## src/rtl/blink_rate_meter.sv

```systemverilog
// blink_rate_meter: measures the rising-edge period of an external blink line and classifies it as slow/fast.
// Optional glitch filter on the synchronised input, enabled by defining BLINK_RATE_METER_GLITCH_FILTER_EN.
//
// state        | meaning
// WAIT_FIRST   | no reference edge yet; next rise starts a measurement
// RUN          | reference edge seen; each rise captures a period
module blink_rate_meter #(
  parameter int CNT_W    = 27,
  parameter int P_SLOW   = 50_000_000,
  parameter int P_FAST   = 5_000_000,
  parameter int TOL      = 50_000,
  parameter int TIMEOUT  = 100_000_000,
  parameter int FILT_LEN = 4
) (
  input  logic             clock,
  input  logic             reset,
  input  logic             sig_in,
  output logic [CNT_W-1:0] period,
  output logic             period_valid,
  output logic             is_slow,
  output logic             is_fast,
  output logic             no_signal,
  output logic             led
);

  localparam logic [0:0] S_WAIT_FIRST = 1'b0;
  localparam logic [0:0] S_RUN        = 1'b1;

  localparam logic [CNT_W-1:0] CNT_MAX   = {CNT_W{1'b1}};
  localparam logic [CNT_W-1:0] SLOW_LO   = CNT_W'(P_SLOW - TOL);
  localparam logic [CNT_W-1:0] SLOW_HI   = CNT_W'(P_SLOW + TOL);
  localparam logic [CNT_W-1:0] FAST_LO   = CNT_W'(P_FAST - TOL);
  localparam logic [CNT_W-1:0] FAST_HI   = CNT_W'(P_FAST + TOL);
  localparam logic [CNT_W-1:0] TIMEOUT_C = CNT_W'(TIMEOUT);

  logic             sync1;
  logic             sync2;
  logic             lvl;
  logic             prev;
  logic             rise;
  logic [CNT_W-1:0] cnt;
  logic [0:0]       state;
  logic             slow_hit;
  logic             fast_hit;

  always_ff @(posedge clock) begin
    if (reset) begin
      sync1 <= 1'b0;
      sync2 <= 1'b0;
    end else begin
      sync1 <= sig_in;
      sync2 <= sync1;
    end
  end

`ifdef BLINK_RATE_METER_GLITCH_FILTER_EN
  localparam int FC_W = $clog2(FILT_LEN + 1);

  logic [FC_W-1:0] filt_cnt;
  logic            filt;

  // Level follows sync2 only after FILT_LEN consecutive samples of the new value.
  always_ff @(posedge clock) begin
    if (reset) begin
      filt     <= 1'b0;
      filt_cnt <= '0;
    end else if (sync2 == filt) begin
      filt_cnt <= '0;
    end else if (filt_cnt == FC_W'(FILT_LEN - 1)) begin
      filt     <= sync2;
      filt_cnt <= '0;
    end else begin
      filt_cnt <= filt_cnt + 1'b1;
    end
  end

  assign lvl = filt;
`else
  assign lvl = sync2;
`endif

  // rise is registered so the capture lands three edges after the first high sample.
  always_ff @(posedge clock) begin
    if (reset) begin
      prev <= 1'b0;
      rise <= 1'b0;
    end else begin
      prev <= lvl;
      rise <= lvl & ~prev;
    end
  end

  always_ff @(posedge clock) begin
    if (reset) begin
      cnt <= '0;
    end else if (rise) begin
      cnt <= CNT_W'(1);
    end else if (cnt != CNT_MAX) begin
      cnt <= cnt + CNT_W'(1);
    end
  end

  assign slow_hit = (cnt >= SLOW_LO) && (cnt <= SLOW_HI);
  assign fast_hit = (cnt >= FAST_LO) && (cnt <= FAST_HI);

  always_ff @(posedge clock) begin
    if (reset) begin
      state        <= S_WAIT_FIRST;
      period       <= '0;
      period_valid <= 1'b0;
      is_slow      <= 1'b0;
      is_fast      <= 1'b0;
      led          <= 1'b0;
    end else begin
      period_valid <= 1'b0;
      case (state)
        S_WAIT_FIRST: begin
          if (rise) begin
            state <= S_RUN;
          end
        end
        S_RUN: begin
          // A rise on the timeout cycle still counts as a measurement.
          if (rise) begin
            period       <= cnt;
            period_valid <= 1'b1;
            is_slow      <= slow_hit;
            is_fast      <= fast_hit;
            led          <= slow_hit | fast_hit;
          end else if (cnt >= TIMEOUT_C) begin
            state   <= S_WAIT_FIRST;
            period  <= '0;
            is_slow <= 1'b0;
            is_fast <= 1'b0;
            led     <= 1'b0;
          end
        end
        default: state <= S_WAIT_FIRST;
      endcase
    end
  end

  assign no_signal = (state == S_WAIT_FIRST);

endmodule

```

## config.mk

```make
export PLATFORM = asap7
export DESIGN_NAME = blink_rate_meter
export DESIGN_NICKNAME = d
export VERILOG_FILES = /design/src/rtl/blink_rate_meter.sv
export SDC_FILE = /design/constraint.sdc
export NUM_CORES = 1
export LEC_CHECK = 0
export ABC_AREA = 1
export BUFFER_PORTS_ARGS = -buffer_cell BUFx2_ASAP7_75t_R
export CORE_MARGIN = 1
export CORE_UTILIZATION = 30
export CORNER = BC
export CTS_BUF_LIST = BUFx4_ASAP7_75t_R
export CTS_CLUSTER_DIAMETER = 20
export DETAILED_ROUTE_END_ITERATION = 8
export GPL_TIMING_DRIVEN = 1
export PLACE_DENSITY = 0.51
export SLEW_MARGIN = 10
export SYNTH_ARGS = -nofsm -noshare
export SYNTH_HDL_FRONTEND = slang
export SYNTH_SLANG_ARGS = --single-unit
```

## constraint.sdc

```tcl
# times in ps, capacitances in fF
create_clock -name clock -period 363 [get_ports clock]
set_input_delay 36.3 -clock clock [delete_from_list [all_inputs] [get_ports clock]]
set_output_delay 36.3 -clock clock [all_outputs]
set_load 1 [all_outputs]
```

---- Word-level counts from Yosys, hierarchy flattened ----
Index checks and enable logic that the tools add are counted.
cells by class
  multiplexer cells ....................... 12
  add/subtract/negate cells ............... 1
  order comparisons ....................... 5
  reduce and logical (&&, ||, !) cells .... 7
  bitwise gates (word level) .............. 4
  eq/ne operators ......................... 1
operator list
  kind                                                                                   number
  27-bit two-way mux                                                                     2
  27-bit by 1-bit adder with 27-bit output, second input constant                        1
  27-bit by 23-bit greater-or-equal comparator with 1-bit output, second input constant  1
  27-bit by 26-bit greater-or-equal comparator with 1-bit output, second input constant  1
  27-bit greater-or-equal comparator, second input constant                              1
  27-bit by 23-bit <= comparator with 1-bit output, second input constant                1
  27-bit by 26-bit <= comparator with 1-bit output, second input constant                1
  27-bit != test, second input constant                                                  1
  1-bit two-way mux                                                                      9
  2-bit nonzero test                                                                     2
  2-bit OR reduction                                                                     2
  1-bit logical AND                                                                      2
  1-bit NOT                                                                              2
  1-bit one-hot mux with 2 select lines                                                  1
  2-bit AND reduction                                                                    1
  1-bit AND                                                                              1
  1-bit OR                                                                               1
storage, ports and cells
  word-level logic and storage cells ...... 42
  bits of input ports ..................... 3
  register bits after elaboration ......... 63

---- Logic depth before layout (Yosys ltp) ----
Gate-level depths: netlist of the first run.
  depth after elaboration ................. 4
  depth in mapped cells ................... 11

---- Worst setup path before layout of the first run ----
No wires, ideal clock.
  kind .................................... register to register
  start ................................... register cnt[17]
  end ..................................... register period[10]
  period minus slack after synthesis ...... 202.6 ps
  required time ........................... 350.4 ps
  stages on the path, launching flop included .. 11
  arrival time ............................ 190.0 ps
  setup slack ............................. 160.4 ps
  cell sequence ........................... DFFHQNx1 -> INVx4 -> NOR2x2 -> NAND2x1 -> NOR2x1 -> AOI21x1 -> OAI21x1 -> AND2x2 -> BUFx6f -> BUFx12f -> OAI22x1
on the way
  word-level cells in the longest chain between the ends .. 3
RTL lines
  item                                line  source
  start: declaration                  41    logic [CNT_W-1:0] cnt;
  start signal: assignment            99    cnt <= cnt + CNT_W'(1);
  27-bit greater-or-equal comparator  130   end else if (cnt >= TIMEOUT_C) begin
  2-bit nonzero test (no line)        --
  2-bit AND reduction (no line)       --
  end signal: assignment              125   period <= cnt;
  end: declaration                    18    output logic [CNT_W-1:0] period,
Every way passes these cells.
A chain may end at the register's enable or synchronous reset.

---- Final worst setup path of the first run ----
  start ................................... register cnt[0]
  end ..................................... register cnt[20]
on the way
  word-level cells in the longest chain between the ends .. 1
RTL lines
  item                                                                        line
  27-bit by 1-bit adder with 27-bit output or 27-bit != test (tied branches)  99, 98
Several ways; a longest one is shown, not always the timed one.

==> impl_metrics.py, run 1 <==
metrics = {
    "run_status": {
        "status": "complete, no violations",
    },
    "synthesis": {
        "synth_top_area_share_pct": 33.4,
        "syn_inst": 443,
        "synth_fp_nets": 446,
        "ys_ff_latch": 63,
        "synth_compound_area_share_pct": 18.5,
        "synth_comb_area_leader": "simple AND/OR/NAND/NOR gates",
        "synth_largest_area_cell": "DFFHQNx1",
        "synth_xor_area_share_pct": 6.99,
        "synthArstFlopShare_pct": 0,
        "synthAdderAreaFrac_pct": 0,
        "seq_area_frac_synth_pct": 33.4,
        "syn_area_um2": 55.1,
        "synthTopCellsByArea": "DFFHQNx1 33%, NAND2x1 11%, OAI22x1 7.2%",
        "yosys_warnings": 1,
        "synth_cell_types": 28,
        "ys.flop_type": "DFFHQNx1",
        "avgSynthCellArea_um2": 0.124,
        "ys_top_cells_by_count": "69 x NAND2x1, 68 x INVx1, 63 x DFFHQNx1",
        "yosys.area_share.simple_pct": 30.2,
        "yosysMostFrequentCell": "NAND2x1",
    },
    "sta": {
        "max_freq_ghz": 3.99,
        "holdWs_ps": 3.84,
        "fin_crit_ps": 250,
        "totalNegativeSetupSlack_ps": 0,
        "finalClockSkew_ps": 3.37,
        "rsz0062_at_grt": "no",
        "relSlewSlack_pct": 60.5,
        "slew_viol_final": 0,
        "finalSetupViolCount": 0,
        "fin_crit_sh_pct": 69.0,
        "final-hold-violation-count": 0,
        "worstMarginPinSlew_ps": 126,
    },
    "clock_network": {
        "cts_buffer_depth": 2,
        "postCtsSetupBuffers": 0,
        "cts_buffers": 9,
        "clk_pin_slew_ps": 17,
        "ctsHtreeMaxLevel": 3,
        "cts-root-buf": "BUFx4",
        "cts_tree": "built",
        "insertion_delay_ps": 47,
        "cts.sinks": 63,
    },
    "cells_and_area": {
        "stdcell_count": 567,
        "fillers": 891,
        "final_layout_size_suffix_gt1_share_pct": 27.9,
        "syn_to_final_growth_pct": 7.55,
        "multi_input_area_um2": 30.7,
        "final_area_um2": 59.2,
        "antennaDiodeCount": 0,
        "seq_area_um2": 18.4,
        "final_util_pct": 33.2,
        "fin_nets": 467,
    },
    "die": {
        "core-area_um2": 179,
        "row_count": 49,
        "die_h_um": 15.5,
        "start_util_pct": 30.8,
        "ioPinCount": 35,
        "die_w_um": 15.5,
        "die_area_um2": 242,
    },
    "worst_setup_path": {
        "worstSetupPathType": "register to register",
        "required_ps": 397,
        "cp_max_fo": 22,
        "startpoint_type": "register",
        "endpoint_kind": "register",
        "crit_arrival_ps": 285,
    },
    "grt": {
        "grt_first_pass_wirelength_um": 1650,
        "grt_max_degree": 30,
        "grt_pass1_vias": 3274,
        "grtUsageTotal_pct": 5.44,
        "grt_overflow": 0,
    },
    "pwr": {
        "power.density_nw_per_um2": 7630,
        "peakVddDrop_mv": 1.50,
        "p_leak_uw": 0.0367,
    },
    "routing": {
        "drt_iter0_drc": 48,
        "wl_per_cell_um": 1.81,
        "num_vias": 3435,
        "dr_wl_m3_um": 515,
        "detail-route-antenna-nets": 0,
        "wl_m4_um": 43,
        "drt-total-wl_um": 1030,
        "viasPerCell": 6.06,
        "routed.top_layer": "M5",
        "post-route-drc-count": 0,
        "dr.pass1.iters": 3,
        "route.layer.m2.wl_um": 435,
    },
    "placement": {
        "routabilityCongestion": 0.543,
        "placed_cell_area_um2": 57.7,
        "hpwl_um": 791,
        "place_inst": 550,
        "numPortBuffers": 34,
    },
    "job": {
        "max-cap-violations": 0,
    },
    "hold_path": {
        "hold_path_class": "input port to register",
    },
}
## cell usage in the layout, fill, tap and decap left out, types with 9 or more instances in the layout
cell,n
XOR2x2,24
NOR2x1,38
AOI21x1,20
OAI21x1,9
OA21x2,23
DFFHQNx1,63
AND2x2,17
INVx1,68
AND3x1,22
BUFx2,35
NAND2x1,69
BUFx4,9
OAI22x1,27
NAND3x1,9
## worst paths after layout
kind / slack [ps] / start / cells past startpoint / endpoint
min reg2reg: 34 / sync1$_SDFF_PP0_ / 1 / lvl$_SDFF_PP0_
min: 4 / reset / 2 / cnt[0]$_SDFFE_PP0P_
max reg2reg: 113 / cnt[0]$_SDFFE_PP0P_ / 7 / cnt[20]$_SDFFE_PP0P_
max: 113 / cnt[0]$_SDFFE_PP0P_ / 7 / cnt[20]$_SDFFE_PP0P_
## final cells by class
class	count	area share, %
clock buffer	9	1.55
clock inverter	7	0.813
inverter	71	5.37
multi-input combinational	282	51.8
sequential	63	31.0
tap	98	4.83
timing repair buffer	37	4.60
## registers in the layout (all words and copies together), names as in the netlist
signal,flops
prev,1
period_valid,1
state,1
led,1
lvl,1
sync1,1
is_fast,1
is_slow,1
rise,1
period,27
cnt,27
## worst max-delay path, stage by stage, from the launching register on
cell and delay (ps):
DFFHQNx1 59, NOR2x2 16, AND3x1 48, AND3x4 32, NAND2x2 10, NOR2x2 32
INVx2 23, AOI21x1 11
## through the flow
step,worst slack [ps],total power [uW]
3_3_place_gp,120,291
6_report,113,452
2_1_floorplan,160,291
5_1_grt,102,465
4_1_cts,113,456
3_5_place_dp,116,291
## metal layers
layer,global-route usage (%),up-vias
M1,-,1436
M2,12.0,1865
M3,11.0,98
M4,1.44,36
M5,1.98,0
M6,0,0
M7,0,-
## logic make-up after synthesis
group / Yosys count
AO/OA/AOI/OAI: 85
flip-flops: 63
XOR/XNOR: 24
buffers and inverters: 98
AND/OR/NAND/NOR: 173
## power breakdown
group	internal [uW]	total, uW	switching (uW)	leakage, uW
Combinational	5.78	15.9	10.1	0.0254
Clock	67.5	170	103	0.000995
Sequential	263	266	2.73	0.0104
Total	336	452	116	0.0367
## repair_timing
| item | 4_1_cts | 5_1_grt |
|---|---|---|
| resized for setup | 0 | 0 |
| hold endpoints to repair | 1 | 0 |
| endpoints found under the setup margin | 0 | 0 |
| hold buffers | 1 | 0 |
Power figures use the tool's default switching activity.
==> run 2, diff against run 1 <==
--- a/config.mk
+++ b/config.mk
@@ -5,7 +5,7 @@
 export SDC_FILE = /design/constraint.sdc
 export NUM_CORES = 1
 export LEC_CHECK = 0
-export ABC_AREA = 1
+export ABC_AREA = 0
 export BUFFER_PORTS_ARGS = -buffer_cell BUFx2_ASAP7_75t_R
 export CORE_MARGIN = 1
 export CORE_UTILIZATION = 30
==> constraint.sdc (replaced) <==
# times in ps, capacitances in fF
create_clock -name clock -period 260 [get_ports clock]
set_input_delay 26 -clock clock [delete_from_list [all_inputs] [get_ports clock]]
set_output_delay 26 -clock clock [all_outputs]
set_load 1 [all_outputs]
==> impl_metrics.py, run 2 <==
metrics = {
    "cells_and_area": {
        "final_util_pct": 33.3,
        "reg_top3": "cnt: 27 flops, period: 27 flops",
        "final_cell_mix": "63 x DFFHQNx1, 50 x INVx1, 36 x BUFx2",
        "fin_nets": 392,
        "final_area_um2": 51.9,
        "final_layout_size_suffix_gt1_share_pct": 34.7,
        "syn_to_final_growth_pct": 9.28,
        "antennaDiodeCount": 0,
        "layout_commonest_cell": "DFFHQNx1",
        "fillers": 750,
    },
    "grt": {
        "grtUsageTotal_pct": 5.51,
        "grt_overflow": 0,
        "grt_max_degree": 28,
        "grt_first_pass_wirelength_um": 1470,
        "grt_pass1_vias": 2937,
    },
    "synthesis": {
        "synth_fp_nets": 350,
        "synth_cell_types": 38,
        "avgSynthCellArea_um2": 0.137,
        "synthArstFlopShare_pct": 0,
        "ys.flop_type": "DFFHQNx1",
        "ys_top_cells_by_count": "63 x DFFHQNx1, 50 x INVx1, 29 x OAI22x1",
        "yosysMostFrequentCell": "DFFHQNx1",
        "syn_inst": 347,
        "seq_area_frac_synth_pct": 38.7,
        "synth_largest_area_cell": "DFFHQNx1",
        "synthTopCellsByArea": "DFFHQNx1 39%, OAI22x1 8.9%, INVx1 4.6%",
        "synth_top_area_share_pct": 38.7,
        "syn_area_um2": 47.5,
        "ys_ff_latch": 63,
        "yosys_warnings": 1,
    },
    "job": {
        "max-cap-violations": 0,
    },
    "clock_network": {
        "cts-root-buf": "BUFx4",
        "postCtsSetupBuffers": 0,
        "cts_buffers": 9,
        "cts_buffer_depth": 2,
        "insertion_delay_ps": 46,
        "cts_tree": "built",
        "cts_resized": 0,
        "ctsHtreeMaxLevel": 3,
        "clk_pin_slew_ps": 15,
        "cts.sinks": 63,
    },
    "routing": {
        "route.layer.m2.wl_um": 416,
        "viasPerCell": 6.56,
        "dr_wl_m3_um": 413,
        "num_vias": 3173,
        "drt-total-wl_um": 921,
        "wl_per_cell_um": 1.90,
        "detail-route-antenna-nets": 0,
        "wl_m4_um": 65,
        "post-route-drc-count": 0,
        "drt_iter0_drc": 64,
        "dr.pass1.iters": 4,
    },
    "sta": {
        "rsz0062_at_grt": "no",
        "relSlewSlack_pct": 76.3,
        "final-hold-violation-count": 0,
        "finalSetupViolCount": 0,
        "holdWs_ps": 3.46,
        "fin_crit_sh_pct": 88.9,
        "totalNegativeSetupSlack_ps": 0,
        "max_freq_ghz": 4.33,
        "worstMarginPinSlew_ps": 75.7,
        "slew_viol_final": 0,
        "finalClockSkew_ps": 2.16,
        "fin_crit_ps": 231,
    },
    "pwr": {
        "peakVddDrop_mv": 2.16,
        "p_leak_uw": 0.0331,
        "finalPower_uw": 619,
        "power.density_nw_per_um2": 11900,
    },
    "worst_setup_path": {
        "crit_arrival_ps": 269,
        "endpoint_kind": "register",
        "crit_slowest_cell": "DFFHQNx1",
        "worstSetupPathType": "register to register",
        "required_ps": 298,
        "critPathMaxStageDelay_ps": 60,
        "startpoint_type": "register",
        "worstPathCellList": "OR4x1 > OR3x1 > OR4x1 > OR3x1 > NAND2x1 > AND3x2",
        "cp_max_fo": 11,
    },
    "die": {
        "die_area_um2": 212,
        "ioPinCount": 35,
        "row_count": 46,
        "core-area_um2": 156,
        "die_h_um": 14.6,
        "die_w_um": 14.6,
        "start_util_pct": 30.5,
    },
    "placement": {
        "numPortBuffers": 34,
        "hpwl_um": 686,
        "routabilityCongestion": 0.577,
        "placed_cell_area_um2": 50.4,
    },
    "run_status": {
        "status": "complete, no violations",
    },
    "hold_path": {
        "hold_path_class": "input port to register",
    },
}
==> run 2: cell types whose count changed after synthesis, sizes merged, moves of 16 or more <==
cell | before | now
OR4 | 0 | 24
NAND2 | 70 | 11
XOR2 | 24 | 3
NOR2 | 44 | 9
INV | 71 | 50
AOI21 | 20 | 4
OR3 | 0 | 17
==> run 2: kinds of logic (layout without fill, tap and decap cells) <==
family | after synthesis | after routing | synth area share, %
AO/OA/AOI/OAI | 65 | 65 | 17.8
XOR/XNOR | 8 | 8 | 2.70
buffers and inverters | 83 | 128 | 14.5
flip-flops | 63 | 63 | 38.7
AND/OR/NAND/NOR | 128 | 128 | 26.2
==> run 2: power by group <==
group | switching, uW | internal, uW | total [uW] | leakage (uW)
combinational | 13.3 | 7.85 | 21.2 | 0.0217
clock | 124 | 104 | 228 | 0.000935
sequential | 2.49 | 368 | 370 | 0.0104
total | 140 | 479 | 619 | 0.0331
==> run 2: final cells by class <==
cell class | instances | area, um^2 | share of cell area, %
multi-input cells | 201 | 22.2 | 42.8
inverters | 50 | 2.19 | 4.22
clock buffers | 11 | 1.12 | 2.16
well taps | 92 | 2.68 | 5.17
flip-flops and latches | 63 | 18.4 | 35.4
clock inverters | 3 | 0.175 | 0.337
repair buffers | 64 | 5.13 | 9.90
==> run 2: through the flow <==
stage | setup slack (ps) | instances
6_report | 28.9 | 484
5_1_grt | 25.2 | 484
4_1_cts | 30.9 | 484
3_5_place_dp | 27.3 | 468
3_3_place_gp | 28.2 | 468
2_1_floorplan | 39.7 | 347
==> run 2: final timing paths <==
check / from / to / slack, ps / cells after the start
max: cnt[13]$_SDFFE_PP0P_ / cnt[22]$_SDFFE_PP0P_ / 29 / 6
min: sig_in / sync1$_SDFF_PP0_ / 3 / 3
max reg2reg: cnt[13]$_SDFFE_PP0P_ / cnt[22]$_SDFFE_PP0P_ / 29 / 6
min reg2reg: sync1$_SDFF_PP0_ / lvl$_SDFF_PP0_ / 34 / 1
==> run 2: worst max-delay path: cells and delay by family, from the launching register on <==
family / cells / cell delay, ps
AND/OR/NAND/NOR: 6 / 162
flip-flops: 1 / 60
==> run 2: repair_timing <==
action                     4_1_cts  5_1_grt
hold buffers                     2        0
hold endpoints to repair         7        0
setup endpoints to repair        0        0
==> run 2: metal layers <==
| metal | up-vias | track usage, % | share of wire (%) |
|---|---|---|---|
| M1 | 1284 | - | - |
| M4 | 31 | 2.09 | 7.1 |
| M3 | 125 | 9.75 | 45 |
| M7 | - | 0 | 0 |
| M5 | 0 | 2.05 | 2.8 |
| M6 | 0 | 0 | 0 |
| M2 | 1733 | 13.2 | 45 |
==> run 3, diff against run 2 <==
--- a/config.mk
+++ b/config.mk
@@ -14,6 +14,7 @@
 export CTS_CLUSTER_DIAMETER = 20
 export DETAILED_ROUTE_END_ITERATION = 8
 export GPL_TIMING_DRIVEN = 1
+export HOLD_SLACK_MARGIN = 15.0
 export PLACE_DENSITY = 0.51
 export SLEW_MARGIN = 10
 export SYNTH_ARGS = -nofsm -noshare
==> impl_metrics.py, run 3 (synthesis gave the netlist of run 2 again) <==
metrics = {
    "run_status": {
        "status": "complete, no violations",
    },
    "sta": {
        "finalClockSkew_ps": 2.18,
        "max_freq_ghz": 4.33,
        "setup_ws_ps": 28.9,
        "fin_crit_ps": 231,
        "fin_crit_sh_pct": 88.9,
        "rsz0062_at_grt": "no",
        "finalSetupViolCount": 0,
        "slew_viol_final": 0,
        "totalNegativeSetupSlack_ps": 0,
        "worstMarginPinSlew_ps": 75.8,
        "relSlewSlack_pct": 76.3,
        "final-hold-violation-count": 0,
    },
    "grt": {
        "grtUsageTotal_pct": 5.54,
        "grt_pass1_vias": 2969,
        "m3_usage_pct": 9.90,
        "busiest_layer": "M2",
        "grt_overflow": 0,
        "use_m4_pct": 2.09,
        "use_m2_pct": 13.2,
        "grt_max_degree": 28,
        "grt_first_pass_wirelength_um": 1480,
    },
    "routing": {
        "detail-route-antenna-nets": 0,
        "drt-total-wl_um": 923,
        "num_vias": 3178,
        "viasPerCell": 6.53,
        "drt_iter0_drc": 57,
        "post-route-drc-count": 0,
        "dr_wl_m3_um": 415,
        "wl_per_cell_um": 1.90,
        "wl_m4_um": 67,
        "dr.pass1.iters": 4,
        "route.layer.m2.wl_um": 414,
    },
    "die": {
        "die_w_um": 14.6,
        "row_count": 46,
        "ioPinCount": 35,
        "die_area_um2": 212,
        "die_h_um": 14.6,
        "start_util_pct": 30.5,
        "core-area_um2": 156,
    },
    "cells_and_area": {
        "antennaDiodeCount": 0,
        "final_area_um2": 52.1,
        "syn_to_final_growth_pct": 9.74,
        "reg_top3": "cnt: 27 flops, period: 27 flops",
        "layout_commonest_cell": "DFFHQNx1",
        "fillers": 757,
        "fin_nets": 395,
        "final_layout_size_suffix_gt1_share_pct": 35.2,
        "stdcell_count": 487,
        "final_cell_mix": "63 x DFFHQNx1, 50 x INVx1, 39 x BUFx2",
    },
    "pwr": {
        "p_leak_uw": 0.0332,
        "peakVddDrop_mv": 2.16,
        "power.density_nw_per_um2": 11900,
    },
    "placement": {
        "routabilityCongestion": 0.577,
        "place_inst": 468,
        "hpwl_um": 686,
        "post-place-ws_ps": 27.3,
        "numPortBuffers": 34,
        "placed_cell_area_um2": 50.4,
    },
    "worst_setup_path": {
        "required_ps": 298,
        "worstPathCellList": "OR4x1 > OR3x1 > OR2x2 > OR4x1 > XOR2x2 > AND2x2",
        "endpoint_kind": "register",
        "crit_slowest_cell": "DFFHQNx1",
        "startpoint_type": "register",
        "critPathMaxStageDelay_ps": 60,
        "crit_arrival_ps": 269,
        "worstSetupPathType": "register to register",
        "cp_top_family": "simple AND/OR/NAND/NOR gates",
        "cp_max_fo": 11,
        "critPathBufInv": 0,
        "cp_common_cell": "OR4x1",
    },
    "clock_network": {
        "clk_pin_slew_ps": 15,
        "insertion_delay_ps": 46,
        "cts_buffers": 9,
        "cts_tree": "built",
        "cts-root-buf": "BUFx4",
        "cts_buffer_depth": 2,
        "cts.sinks": 63,
        "ctsHtreeMaxLevel": 3,
    },
    "job": {
        "max-cap-violations": 0,
    },
    "hold_path": {
        "hold_path_class": "input port to register",
    },
}
-- run 3: cell count changes in the layout (fill, tap and decap cells not counted), sizes merged --
cell / change
BUF: +3
-- run 3: final timing paths --
path / start / endpoint / slack [ps] / cells after the start
setup / recovery: cnt[13]$_SDFFE_PP0P_ / cnt[23]$_SDFFE_PP0P_ / 29 / 6
hold / removal: reset / is_fast$_SDFFE_PP0P_ / 17 / 4
hold reg to reg: sync1$_SDFF_PP0_ / lvl$_SDFF_PP0_ / 34 / 1
setup reg to reg: cnt[13]$_SDFFE_PP0P_ / cnt[23]$_SDFFE_PP0P_ / 29 / 6
-- run 3: layer usage --
layer / up-vias / share of wire [%]
M6: 0 / 0
M5: 0 / 2.8
M3: 127 / 45
M7: - / 0
M2: 1730 / 45
M1: 1290 / -
M4: 31 / 7.3
-- run 3: worst reg2reg max path: cells and delay by family, from the launching register on --
| family | cells | stage delay (ps) |
|---|---|---|
| and+or+nand+nor | 5 | 137 |
| xor gates and xnor gates | 1 | 26 |
| DFF | 1 | 60 |
-- run 3: final cells by class --
cell class	instances	area [um^2]	area share, %
Multi-Input combinational cell	201	22.2	42.6
Timing Repair Buffer	67	5.35	10.3
Tap cell	92	2.68	5.15
Inverter	50	2.19	4.20
Clock buffer	11	1.12	2.16
Sequential cell	63	18.4	35.3
Clock inverter	3	0.175	0.336
-- run 3: through the flow --
step	utilization (%)	hold WS, ps	power [uW]
6_report	33.5	17.0	620
5_1_grt	33.5	16.3	638
4_1_cts	33.5	15.9	626
3_5_place_dp	32.4	33.7	403
3_3_place_gp	32.4	33.2	403
2_1_floorplan	-	28.2	405
-- run 3: repair_timing --
| action | 4_1_cts | 5_1_grt |
|---|---|---|
| endpoints found under the hold margin | 9 | 0 |
| hold buffers | 5 | 0 |
| resized for setup | 0 | 0 |
| setup buffers | 0 | 0 |
-- run 3: power breakdown --
part | switching, uW | internal, uW | leakage (uW)
clock | 124 | 104 | 0.000935
combinational | 13.6 | 8.60 | 0.0219
sequential | 2.48 | 368 | 0.0104
